==> config.mk <==
export PLATFORM = asap7
export DESIGN_NAME = trv32i_fetch_buffer
export DESIGN_NICKNAME = d
export VERILOG_FILES = /design/src/rtl/trv32i_fetch_buffer.sv
export SDC_FILE = /design/constraint.sdc
export NUM_CORES = 1
export LEC_CHECK = 0
export ABC_CLOCK_PERIOD_IN_PS = 210
export CAP_MARGIN = 40
export CELL_PAD_IN_SITES_DETAIL_PLACEMENT = 1
export CELL_PAD_IN_SITES_GLOBAL_PLACEMENT = 1
export CORE_UTILIZATION = 37
export CORNER = BC
export DETAILED_ROUTE_END_ITERATION = 10
export DONT_BUFFER_PORTS = 1
export GPL_ROUTABILITY_DRIVEN = 0
export PLACE_DENSITY_LB_ADDON = 0.25
export SKIP_CTS_REPAIR_TIMING = 1
export SYNTH_ARGS = -nofsm -noshare
export SYNTH_HDL_FRONTEND = slang
export SYNTH_SLANG_ARGS = --single-unit
==> constraint.sdc <==
# times in ps, capacitances in fF
create_clock -name clk -period 210 [get_ports clk]
set_input_delay 42 -clock clk [delete_from_list [all_inputs] [get_ports clk]]
set_output_delay 42 -clock clk [all_outputs]
set_load 1 [all_outputs]
==> src/rtl/trv32i_fetch_buffer.sv <==
// Fetch stage for TRV32I. It issues sequential fetches to a one-cycle-latency
// instruction memory, queues the returned words, and handles core redirects.
module trv32i_fetch_buffer #(
    parameter int                 B_WIDTH  = 32,
    parameter int                 DEPTH    = 4,
    parameter logic [B_WIDTH-1:0] RESET_PC = '0
) (
    input  logic               clk,
    input  logic               rst,
    output logic               imem_req,
    output logic [B_WIDTH-1:0] imem_addr,
    input  logic [31:0]        imem_rdata,
    input  logic               redirect_valid,
    input  logic [B_WIDTH-1:0] redirect_pc,
    output logic               out_valid,
    input  logic               out_ready,
    output logic [B_WIDTH-1:0] out_pc,
    output logic [31:0]        out_inst,
    output logic               out_fault
);

    localparam int PW = $clog2(DEPTH);
    localparam int CW = PW + 1;

    typedef enum logic {RUN, FAULT} state_e;

    state_e             state_q, state_d;
    logic [B_WIDTH-1:0] fpc_q, fpc_d;
    logic               infl_q, infl_d;
    logic [B_WIDTH-1:0] infl_pc_q, infl_pc_d;
    logic               mark_q, mark_d;
    logic [B_WIDTH-1:0] mark_pc_q, mark_pc_d;
    logic [PW-1:0]      rd_q, rd_d, wr_q, wr_d;
    logic [CW-1:0]      cnt_q, cnt_d;

    logic [B_WIDTH-1:0] pc_mem   [DEPTH];
    logic [31:0]        inst_mem [DEPTH];
    logic               flt_mem  [DEPTH];

    logic               issue, push, pop, head_vld;
    logic [B_WIDTH-1:0] push_pc;
    logic [31:0]        push_inst;

    // Credit counts the in-flight word so a returning fetch always has a slot.
    assign issue = !rst && (state_q == RUN) && !redirect_valid &&
                   ((cnt_q + CW'(infl_q)) < CW'(DEPTH));

    assign head_vld  = !rst && (cnt_q != '0);
    assign push      = (infl_q || mark_q) && !redirect_valid;
    assign pop       = head_vld && out_ready && !redirect_valid;
    assign push_pc   = mark_q ? mark_pc_q : infl_pc_q;
    assign push_inst = mark_q ? 32'h0 : imem_rdata;

    always_comb begin
        state_d   = state_q;
        fpc_d     = issue ? fpc_q + B_WIDTH'(4) : fpc_q;
        infl_d    = issue;
        infl_pc_d = issue ? fpc_q : infl_pc_q;
        mark_d    = 1'b0;
        mark_pc_d = mark_pc_q;
        rd_d      = rd_q + PW'(pop);
        wr_d      = wr_q + PW'(push);
        cnt_d     = cnt_q + CW'(push) - CW'(pop);
        if (redirect_valid) begin
            rd_d  = '0;
            wr_d  = '0;
            cnt_d = '0;
            if (redirect_pc[1:0] == 2'b00) begin
                fpc_d   = redirect_pc;
                state_d = RUN;
            end else begin
                // The fault marker is queued next cycle, into the freshly flushed FIFO.
                state_d   = FAULT;
                mark_d    = 1'b1;
                mark_pc_d = redirect_pc;
            end
        end
    end

    always_ff @(posedge clk) begin
        if (rst) begin
            state_q   <= RUN;
            fpc_q     <= RESET_PC;
            infl_q    <= 1'b0;
            infl_pc_q <= '0;
            mark_q    <= 1'b0;
            mark_pc_q <= '0;
            rd_q      <= '0;
            wr_q      <= '0;
            cnt_q     <= '0;
        end else begin
            state_q   <= state_d;
            fpc_q     <= fpc_d;
            infl_q    <= infl_d;
            infl_pc_q <= infl_pc_d;
            mark_q    <= mark_d;
            mark_pc_q <= mark_pc_d;
            rd_q      <= rd_d;
            wr_q      <= wr_d;
            cnt_q     <= cnt_d;
        end
    end

    always_ff @(posedge clk) begin
        if (!rst && push) begin
            pc_mem[wr_q]   <= push_pc;
            inst_mem[wr_q] <= push_inst;
            flt_mem[wr_q]  <= mark_q;
        end
    end

    assign imem_req  = issue;
    assign imem_addr = fpc_q;
    assign out_valid = head_vld;
    assign out_pc    = head_vld ? pc_mem[rd_q]   : '0;
    assign out_inst  = head_vld ? inst_mem[rd_q] : 32'h0;
    assign out_fault = head_vld ? flt_mem[rd_q]  : 1'b0;

endmodule

==> results of run 1 <==
[registers in the layout (all words and copies together) (netlist names)]
register   count
inst_mem     128
flt_mem        4
infl_q         1
mark_pc_q     32
wr_q           2
cnt_q          3
rd_q           2
pc_mem       128
state_q        1
infl_pc_q     30
mark_q         1
imem_addr     30
[routing by layer]
layer / track usage [%] / wire (um) / part of all wire (%)
M7: 0 / 0 / 0
M6: 0 / 0 / 0
M5: 1.75 / 178 / 3.0
M4: 3.04 / 440 / 7.4
M3: 16.2 / 2770 / 46
M2: 20.3 / 2590 / 43
[path summary, 6_finish.rpt]
check	to	slack (ps)	startpoint	depth (start not counted)
hold reg to reg	flt_mem[1]	46	flt_mem[1]	2
setup reg to reg	imem_addr[15]	-5	cnt_q[0]	9
setup / recovery	out_inst[30]	-59	rd_q[0]	5
hold / removal	imem_addr[26]	3	redirect_pc[26]	3
[area by class of cell]
class / instances / area share (%)
Tap cell: 238 / 2.42
Multi-Input combinational cell: 1278 / 43.1
Inverter: 212 / 3.26
Timing Repair Buffer: 315 / 11.2
Clock inverter: 2 / 0.0762
Sequential cell: 362 / 36.8
Tie cell: 2 / 0.0305
Timing Repair inverter: 1 / 0.0203
Clock buffer: 35 / 3.00
[cells in the mapped netlist, types with 3 or more instances]
master,number
AOI21x1,6
AND5x1,7
AOI211x1,6
OR5x1,4
NOR2x1,281
OA211x2,197
NAND3x1,3
XNOR2x2,6
AND4x1,5
NAND2x1,230
AO21x1,270
OR2x2,8
BUFx3,14
AOI22x1,3
DFFHQNx1,362
AND3x1,23
BUFx2,138
OA21x2,112
AND2x2,48
AO32x1,17
OR4x1,9
INVx1,211
BUFx6f,4
NOR3x1,4
OR3x1,25
[cells by family after synthesis]
group           synth area share (%)
simple gates                    23.2
other cells                   0.0175
fa+ha+maj                     0.0817
compound gates                  25.4
flops                           42.3
buf+inv                         8.47
xor+xnor                       0.584
[tightest hold or removal path, stage by stage]
cell and delay [ps]:
BUFx2 12, AND3x1 11, OR3x1 19
[stage by stage]
step                      util [%]  total power, mW
after CTS                     40.6             6.80
after global routing          43.2             7.05
after global placement        39.2             4.73
final                         43.2             6.86
after floorplan                  -             4.62
after detailed placement      39.2             4.75
[report_power, final]
part	internal (mW)	total [mW]	leakage, nW	switching (mW)
Combinational	0.787	1.31	134	0.525
Sequential	3.17	3.46	53.9	0.283
Clock	1.14	2.09	8.58	0.948
Total	5.10	6.86	196	1.76
==> summary.md, run 1 <==
| Metric | Value |
|---|---|
| Post-Syn Area per Cell | 0.124 um^2 |
| Root buf cell | BUFx8 |
| Critical Path AT | 227 ps |
| Design Area, Final | 287 um^2 |
| Register area share after synthesis | 42.3% |
| Crit path max fanout | 16 |
| Chip Width | 28.0 um |
| Cell count after synthesis | 2009 |
| DR iter-0 viols | 429 |
| Gr usage total | 8.43% |
| Failing checks | setup timing |
| Maximum VDD drop | 0.00732 V |
| Flops & latches, synth | 362 |
| Setup slack after layout | -59.3 ps |
| CP peak stage delay | 54 ps |
| Post-synth top area cell | DFFHQNx1 |
| Status | finished, violations left |
| Critical path's top delay family | flip-flops |
| Critical path class | register to primary output |
| Ports | 167 |
| Clock Pin Slew Worst Setup and Hold Paths | 15 ps |
| Synthesis Warnings | 1 |
| Reg area | 106 um^2 |
| Pwr/cell area | 23900 mW/mm^2 |
| Initial Util | 37.6% |
| Final Critical Period | 269 ps |
| Max-cap viol count | 0 |
| PortBufs | 0 |
| Htree depth | 1 |
| Commonest non-fill, non-tap cell in the layout | DFFHQNx1 |
| Max frequency | 3710 MHz |
| Setup crit start kind | register |
| Share of cells above drive strength 1 | 34.1% |
| Fillers | 4121 |
| Total gr overflow | 0 |
| Vias post-DR | 17605 |
| Number of buffers created by CTS | 21 |
| Mapped Area | 250 um^2 |
| Unrepaired setup endpoints after global routing | true |
| Largest net degree at the start of global routing | 56 |
| Cells after DPL | 2219 |
| Final worst path period share | 128% |
| CTS sink cnt | 362 |
| Min-delay worst type | primary input to register |
| Top-area cell type share of the netlist area | 42.3% |
| Vias per Instance | 7.20 |
| Clock skew | 6.79 ps |
| Worst path buffer plus inverter count | 2 |
| Most used flip-flop cell after synthesis | DFFHQNx1 |
| Final wirelength | 5.98 mm |
| Synth area leaders | DFFHQNx1 42%, NOR2x1 9.8%, AO21x1 9.5%, OA211x2 9.2%, NAND2x1 8.1% |
| Post-synth ARST share | 0% |
| CORE AREA | 665 um^2 |
| CTS max path bufs | 3 |
| Worst slew margin | 70.3% |
| Final hold vios | 0 |
| Setup TNS | -3598 ps |
| DR pass1 iterations | 4 |
| Vias in the first global route | 15579 |
| DP Worst Slack | 7.97 ps |
| Fin cells | 2445 |
| Slowest-stage cell, CP | DFFHQNx3 |
| DRC violations left | 0 |
| P&R area growth vs syn | 14.9% |
| WP data required | 168 ps |
| Final nets | 2262 |
| Crit. End Element | primary output |
| TritonCTS clock tree | built |
| Multi-input gate area | 124 um^2 |
| Placed cell area | 261 um^2 |
| FP Rows | 95 |
| Slew Limit Fails | 0 |
| Post-synthesis cell type count | 38 |
| First-pass GRT wire length | 8.61 mm |
| ANT cells | 0 |
| Setup violators final | 68 |
| Hold slack final | 2.86 ps |
| Pleak | 196 nW |
| Commonest cells after routing, fill and taps aside | 359 x DFFHQNx1, 277 x NOR2x1, 270 x AO21x1 |
| Final HPWL DP | 4.05 mm |
| Least-Margin Pin Slew | 95.2 ps |
| Antenna viol nets, final | 0 |
| Routed length per placed instance | 2.44 um |
| Die area | 783 um^2 |
| Die height | 28.0 um |
| CP Cell Sequence | BUFx6f, BUFx6f, NAND2x1, OA211x2, OA21x2 |
| Most used cell, CP | BUFx6f |
| Clock latency reported for the late side of the worst-skew pair | 70 ps |
No activity file was read; power rests on OpenSTA's default activity.
==> inputs of run 2 (changes only) <==
Settings changed: TNS_END_PERCENT set to 30.
==> run 2 against run 1 <==
The run still ends with setup timing unresolved. Total power down 0.22%. Worst hold slack about the same. Register-to-register slack better by 8 ps. Routed wire length down 2.0%. Core utilization down 0.51 points. Cell area down 1.2%. Sequential power about the same. Global-route usage unchanged.
==> summary.md, run 2 (synthesis results as in run 1) <==
| Metric | Value |
|---|---|
| Gr usage total | 8.43% (unchanged) |
| Initial Util | 37.6% (unchanged) |
| Root buf cell | BUFx8 |
| Share of cells above drive strength 1 | 33.2% (-0.91 points) |
| TritonCTS clock tree | built |
| Failing checks | setup timing |
| Cells after DPL | 2219 (unchanged) |
| Clock latency reported for the late side of the worst-skew pair | 70 ps (about the same) |
| Commonest non-fill, non-tap cell in the layout | DFFHQNx1 |
| Max frequency | 3570 MHz (-4.0%) |
| Final Critical Period | 280 ps (+11.1 ps) |
| Overall power | 6.84 mW (-0.22%) |
| Final worst path period share | 134% (+5.3 points) |
| Pleak | 191 nW (-2.8%) |
| Min-delay worst type | primary input to register |
| M2 WL | 2.57 mm (-0.81%) |
| Design Area, Final | 284 um^2 (-1.2%) |
| Clock skew | 6.84 ps (+0.0535 ps) |
| Crit. End Element | primary output |
| CTS sink cnt | 362 (unchanged) |
| Fin cells | 2424 (-0.86%) |
| First-pass GRT wire length | 8.61 mm (unchanged) |
| Reg area | 106 um^2 (about the same) |
| Antenna viol nets, final | 0 (unchanged) |
| Worst slew margin | 72.7% (+2.5 points) |
| Placed cell area | 261 um^2 (unchanged) |
| GR Util M2 | 20.3% (unchanged) |
| DR iter-0 viols | 455 (+6.1%) |
| WP data required | 168 ps (about the same) |
| Vias per Instance | 7.18 (-0.29%) |
| Final wirelength | 5.86 mm (-2.0%) |
| DR WL M3 | 2.68 mm (-3.4%) |
| Critical Path AT | 238 ps (+11 ps) |
| Commonest cells after routing, fill and taps aside | 360 x DFFHQNx1, 278 x NOR2x1, 270 x AO21x1 |
| Setup slack after layout | -70.4 ps (-11.1 ps) |
| ANT cells | 0 (unchanged) |
| Slew Limit Fails | 0 (unchanged) |
| Setup TNS | -3831 ps (-233 ps) |
| P&R area growth vs syn | 13.5% |
| Pwr/cell area | 24100 mW/mm^2 (+0.97%) |
| Fillers | 4111 (-0.24%) |
| Unrepaired setup endpoints after global routing | true |
| Final HPWL DP | 4.05 mm (unchanged) |
| Hold slack final | 2.87 ps (+0.00983 ps) |
| FP Rows | 95 (unchanged) |
| Final nets | 2241 (-0.93%) |
| Clock Pin Slew Worst Setup and Hold Paths | 15 ps (about the same) |
| DR pass1 iterations | 3 (-1) |
| Ports | 167 (unchanged) |
| Status | finished, violations left |
| Grt M3 use | 16.2% (unchanged) |
| Multi-input gate area | 124 um^2 (-0.16%) |
| DRC violations left | 0 (unchanged) |
| Setup crit start kind | register |
| PortBufs | 0 (unchanged) |
| CTS max path bufs | 3 (unchanged) |
| Final hold vios | 0 (unchanged) |
| Vias in the first global route | 15579 (unchanged) |
| Die height | 28.0 um (unchanged) |
| Number of buffers created by CTS | 21 (unchanged) |
| Maximum VDD drop | 0.00732 V (about the same) |
| Vias post-DR | 17404 (-1.1%) |
| Least-Margin Pin Slew | 87.2 ps (-7.95 ps) |
| Top flop regs | inst_mem x128, pc_mem x128, mark_pc_q x32 |
| Largest net degree at the start of global routing | 56 (unchanged) |
| Routed length per placed instance | 2.42 um (-1.2%) |
| Setup violators final | 67 (-1.5%) |
| CORE AREA | 665 um^2 (unchanged) |
| M4 wire len | 438 um (-0.45%) |
| Htree depth | 1 (unchanged) |
| Die area | 783 um^2 (unchanged) |
| Total gr overflow | 0 (unchanged) |
| Crit path max fanout | 55 (+39) |
| Top Usage Layer GRT | M2 |
| Chip Width | 28.0 um (unchanged) |
| Global Route M4 Usage | 3.04% (unchanged) |
| Max-cap viol count | 0 (unchanged) |
| Critical path class | register to primary output |
-- run 2: final cells by class --
class,count,area share [%]
multi-input cells,1278,43.6
flip-flops and latches,362,37.2
repair buffers,295,10.3
inverters,212,3.30
clock buffers,35,3.04
well taps,238,2.45
clock inverters,2,0.0771
tie cells,2,0.0309
-- run 2: critical path, cell delays in order (launching register included) --
cell,delay [ps]
DFFHQNx3,57
BUFx24,27
OA211x2,41
OA21x2,18
-- run 2: through the flow --
stage	setup slack [ps]	util, %
global placement	6.97	39.2
detailed placement	7.97	39.2
floorplan	0.633	-
global route	-73.0	42.6
CTS	-68.2	40.6
finish	-70.4	42.6
-- run 2: path summary, 6_finish.rpt --
check	slack [ps]	startpoint	to	cells past startpoint
worst min-delay path	3	redirect_pc[26]	imem_addr[26]	3
worst max-delay path	-70	rd_q[0]	out_pc[19]	3
worst min register to register	46	flt_mem[1]	flt_mem[1]	2
worst max register to register	2	cnt_q[0]	imem_addr[15]	7
-- run 2: power by group --
| part | switching [mW] | internal, mW | leakage (nW) |
|---|---|---|---|
| Clock | 0.945 | 1.14 | 8.58 |
| Sequential | 0.283 | 3.17 | 53.9 |
| Combinational | 0.522 | 0.779 | 128 |
| Total | 1.75 | 5.09 | 191 |
-- run 2: metal layers --
metal / vias up / share of wire [%]
M1: 6972 / -
M2: 9672 / 44
M3: 632 / 46
M4: 128 / 7.5
M5: 0 / 3.0
M6: 0 / 0
M7: - / 0
==> inputs of run 3 (changes only) <==
Settings changed: ABC_CLOCK_PERIOD_IN_PS 210 to 230.
Clock period 210 ps to 230 ps, I/O delays scaled along.
==> run 3 against run 2 <==
The run still ends with setup timing unresolved. Sequential share of layout area grew 1.1 points. Register-to-register slack worse by 3 ps. Combinational power shrank 12%. Sequential power down 8.7%. Sequential cell count is the same. Count of clock-buffer cells in the layout shrank 4. Critical path depth grew 2. Largest power group unchanged.
==> summary.md, run 3 (synthesis results as in run 1) <==
| Metric | Value |
|---|---|
| Status | finished, violations left |
| Failing checks | setup timing |
| Routed length per placed instance | 2.50 um (+3.3%) |
| Htree depth | 1 (unchanged) |
| Max-cap viol count | 0 (unchanged) |
| Ports | 167 (unchanged) |
| Pwr/cell area | 22700 mW/mm^2 (-6.0%) |
| Number of buffers created by CTS | 21 (unchanged) |
| P_int | 4.65 mW (-8.7%) |
| ANT cells | 0 (unchanged) |
| Final Critical Period | 282 ps |
| Gr usage total | 8.35% (-0.082 points) |
| Min-delay worst type | primary input to register |
| Vias per Instance | 7.33 (+2.0%) |
| Switching Share | 25.6% (about the same) |
| CORE AREA | 665 um^2 (unchanged) |
| Share of cells above drive strength 1 | 30.4% (-2.7 points) |
| M4 wire len | 477 um (+8.9%) |
| Die area | 783 um^2 (unchanged) |
| Clk pwr share | 31.0% (+0.5 points) |
| DR iter-0 viols | 390 (-14%) |
| TritonCTS clock tree | built |
| Critical path class | register to primary output |
| CTS sink cnt | 362 (unchanged) |
| Reg2reg path depth | 3 (-4) |
| WP data required | 184 ps (+16 ps) |
| FP Rows | 95 (unchanged) |
| Final nets | 2160 (-3.6%) |
| Max frequency | 3550 MHz |
| Combinational share of power | 18.5% (-0.5 points) |
| Top flop regs | inst_mem x128, pc_mem x128, mark_pc_q x32 |
| Design Area, Final | 275 um^2 (-2.9%) |
| DP Worst Slack | 11.2 ps (+3.23 ps) |
| Vias post-DR | 17159 (-1.4%) |
| DRC violations left | 0 (unchanged) |
| PortBufs | 0 (unchanged) |
| Final worst path period share | 122% |
| Total gr overflow | 0 (unchanged) |
| Crit. End Element | primary output |
| Placed cell area | 254 um^2 (-2.7%) |
| Clock Pin Slew Worst Setup and Hold Paths | 13 ps (about the same) |
| First-pass GRT wire length | 8.52 mm (-1.0%) |
| Setup slack after layout | -51.5 ps (+18.8 ps) |
| Worst slew margin | 23.8% (-49 points) |
| P&R area growth vs syn | 10.2% |
| Setup violators final | 71 (+6.0%) |
| Maximum VDD drop | 0.00874 V (+19%) |
| Crit path max fanout | 19 (-65%) |
| Commonest non-fill, non-tap cell in the layout | DFFHQNx1 |
| Reg-to-Reg Start | mark_q |
| Antenna viol nets, final | 0 (unchanged) |
| Share of power burned in registers | 50.5% (about the same) |
| Pleak | 183 nW (-4.1%) |
| DR WL M3 | 2.66 mm (-0.56%) |
| Setup crit start kind | register |
| Commonest cells after routing, fill and taps aside | 358 x DFFHQNx1, 278 x NOR2x1, 270 x AO21x1 |
| Critical path startpoint | rd_q[0] |
| Final wirelength | 5.85 mm (-0.19%) |
| M2 WL | 2.56 mm (-0.27%) |
| Sw Pwr | 1.60 mW (-8.7%) |
| Die height | 28.0 um (unchanged) |
| Worst hold path depth | 4 (+1) |
| Hold slack final | 3.62 ps (+0.749 ps) |
| Vias in the first global route | 15233 (-2.2%) |
| Chip Width | 28.0 um (unchanged) |
| CTS max path bufs | 3 (unchanged) |
| Hold Startpoint | redirect_pc[31] |
| Clock latency reported for the late side of the worst-skew pair | 71 ps (about the same) |
| Unrepaired setup endpoints after global routing | true |
| Root buf cell | BUFx8 |
| Critical Path AT | 236 ps (-3 ps) |
| Slew Limit Fails | 0 (unchanged) |
| Final HPWL DP | 3.83 mm (-5.5%) |
| Final hold vios | 0 (unchanged) |
| Least-Margin Pin Slew | 244 ps (+157 ps) |
| Initial Util | 37.6% (unchanged) |
| DR pass1 iterations | 4 (+1) |
| Largest net degree at the start of global routing | 99 (+77%) |
| Clock skew | 7.12 ps (+0.274 ps) |
| Overall power | 6.25 mW (-8.7%) |
## run 3: cell types whose count changed in the layout (fill, tap and decap cells not counted), sizes merged
cell,delta
INV,+3
BUF,-86
CKINVDC,+1
## run 3: critical path, stage by stage, from the launching register on
cell	delay (ps)
DFFHQNx3	55
BUFx12f	19
BUFx6f	24
NAND2x1	6
OA211x2	26
OA21x2	19
## run 3: final cells by class
class,count,area (um^2)
Clock buffer,31,8.56
Clock inverter,5,0.612
Fill cell,4058,390
Inverter,212,9.33
Multi-Input combinational cell,1278,123
Sequential cell,362,106
Tap cell,238,6.94
Tie cell,2,0.0875
Timing Repair Buffer,213,20.8
Timing Repair inverter,1,0.0583
## run 3: power groups by stage
stage	Sequential [mW]	Combinational (mW)	Clock, mW
6_report	3.16	1.15	1.94
5_1_grt	3.18	1.22	2.03
2_1_floorplan	3.22	1.00	0
3_5_place_dp	3.23	1.09	0
3_3_place_gp	3.23	1.07	0
4_1_cts	3.16	1.09	1.96
## run 3: worst paths after layout
check | to | slack (ps)
max | out_inst[10] | -52
min | imem_addr[31] | 4
max reg2reg | inst_mem[2][4] | -0.8
min reg2reg | infl_pc_q[2] | 46
## run 3: per-stage QoR
| stage | utilization, % | TNS [ps] | cells |
|---|---|---|---|
| 4_1_cts | 39.5 | -3426 | 2204 |
| 2_1_floorplan | - | 0 | 2010 |
| 3_3_place_gp | 38.2 | 0 | 2168 |
| 6_report | 41.4 | -2943 | 2342 |
| 5_1_grt | 41.4 | -3389 | 2342 |
| 3_5_place_dp | 38.2 | 0 | 2168 |
## run 3: routing by layer
layer	part of all wire (%)	global-route usage [%]
M2	44	20.3
M3	46	15.7
M4	8.2	3.27
M5	2.5	1.64
M6	0	0
M7	0	0
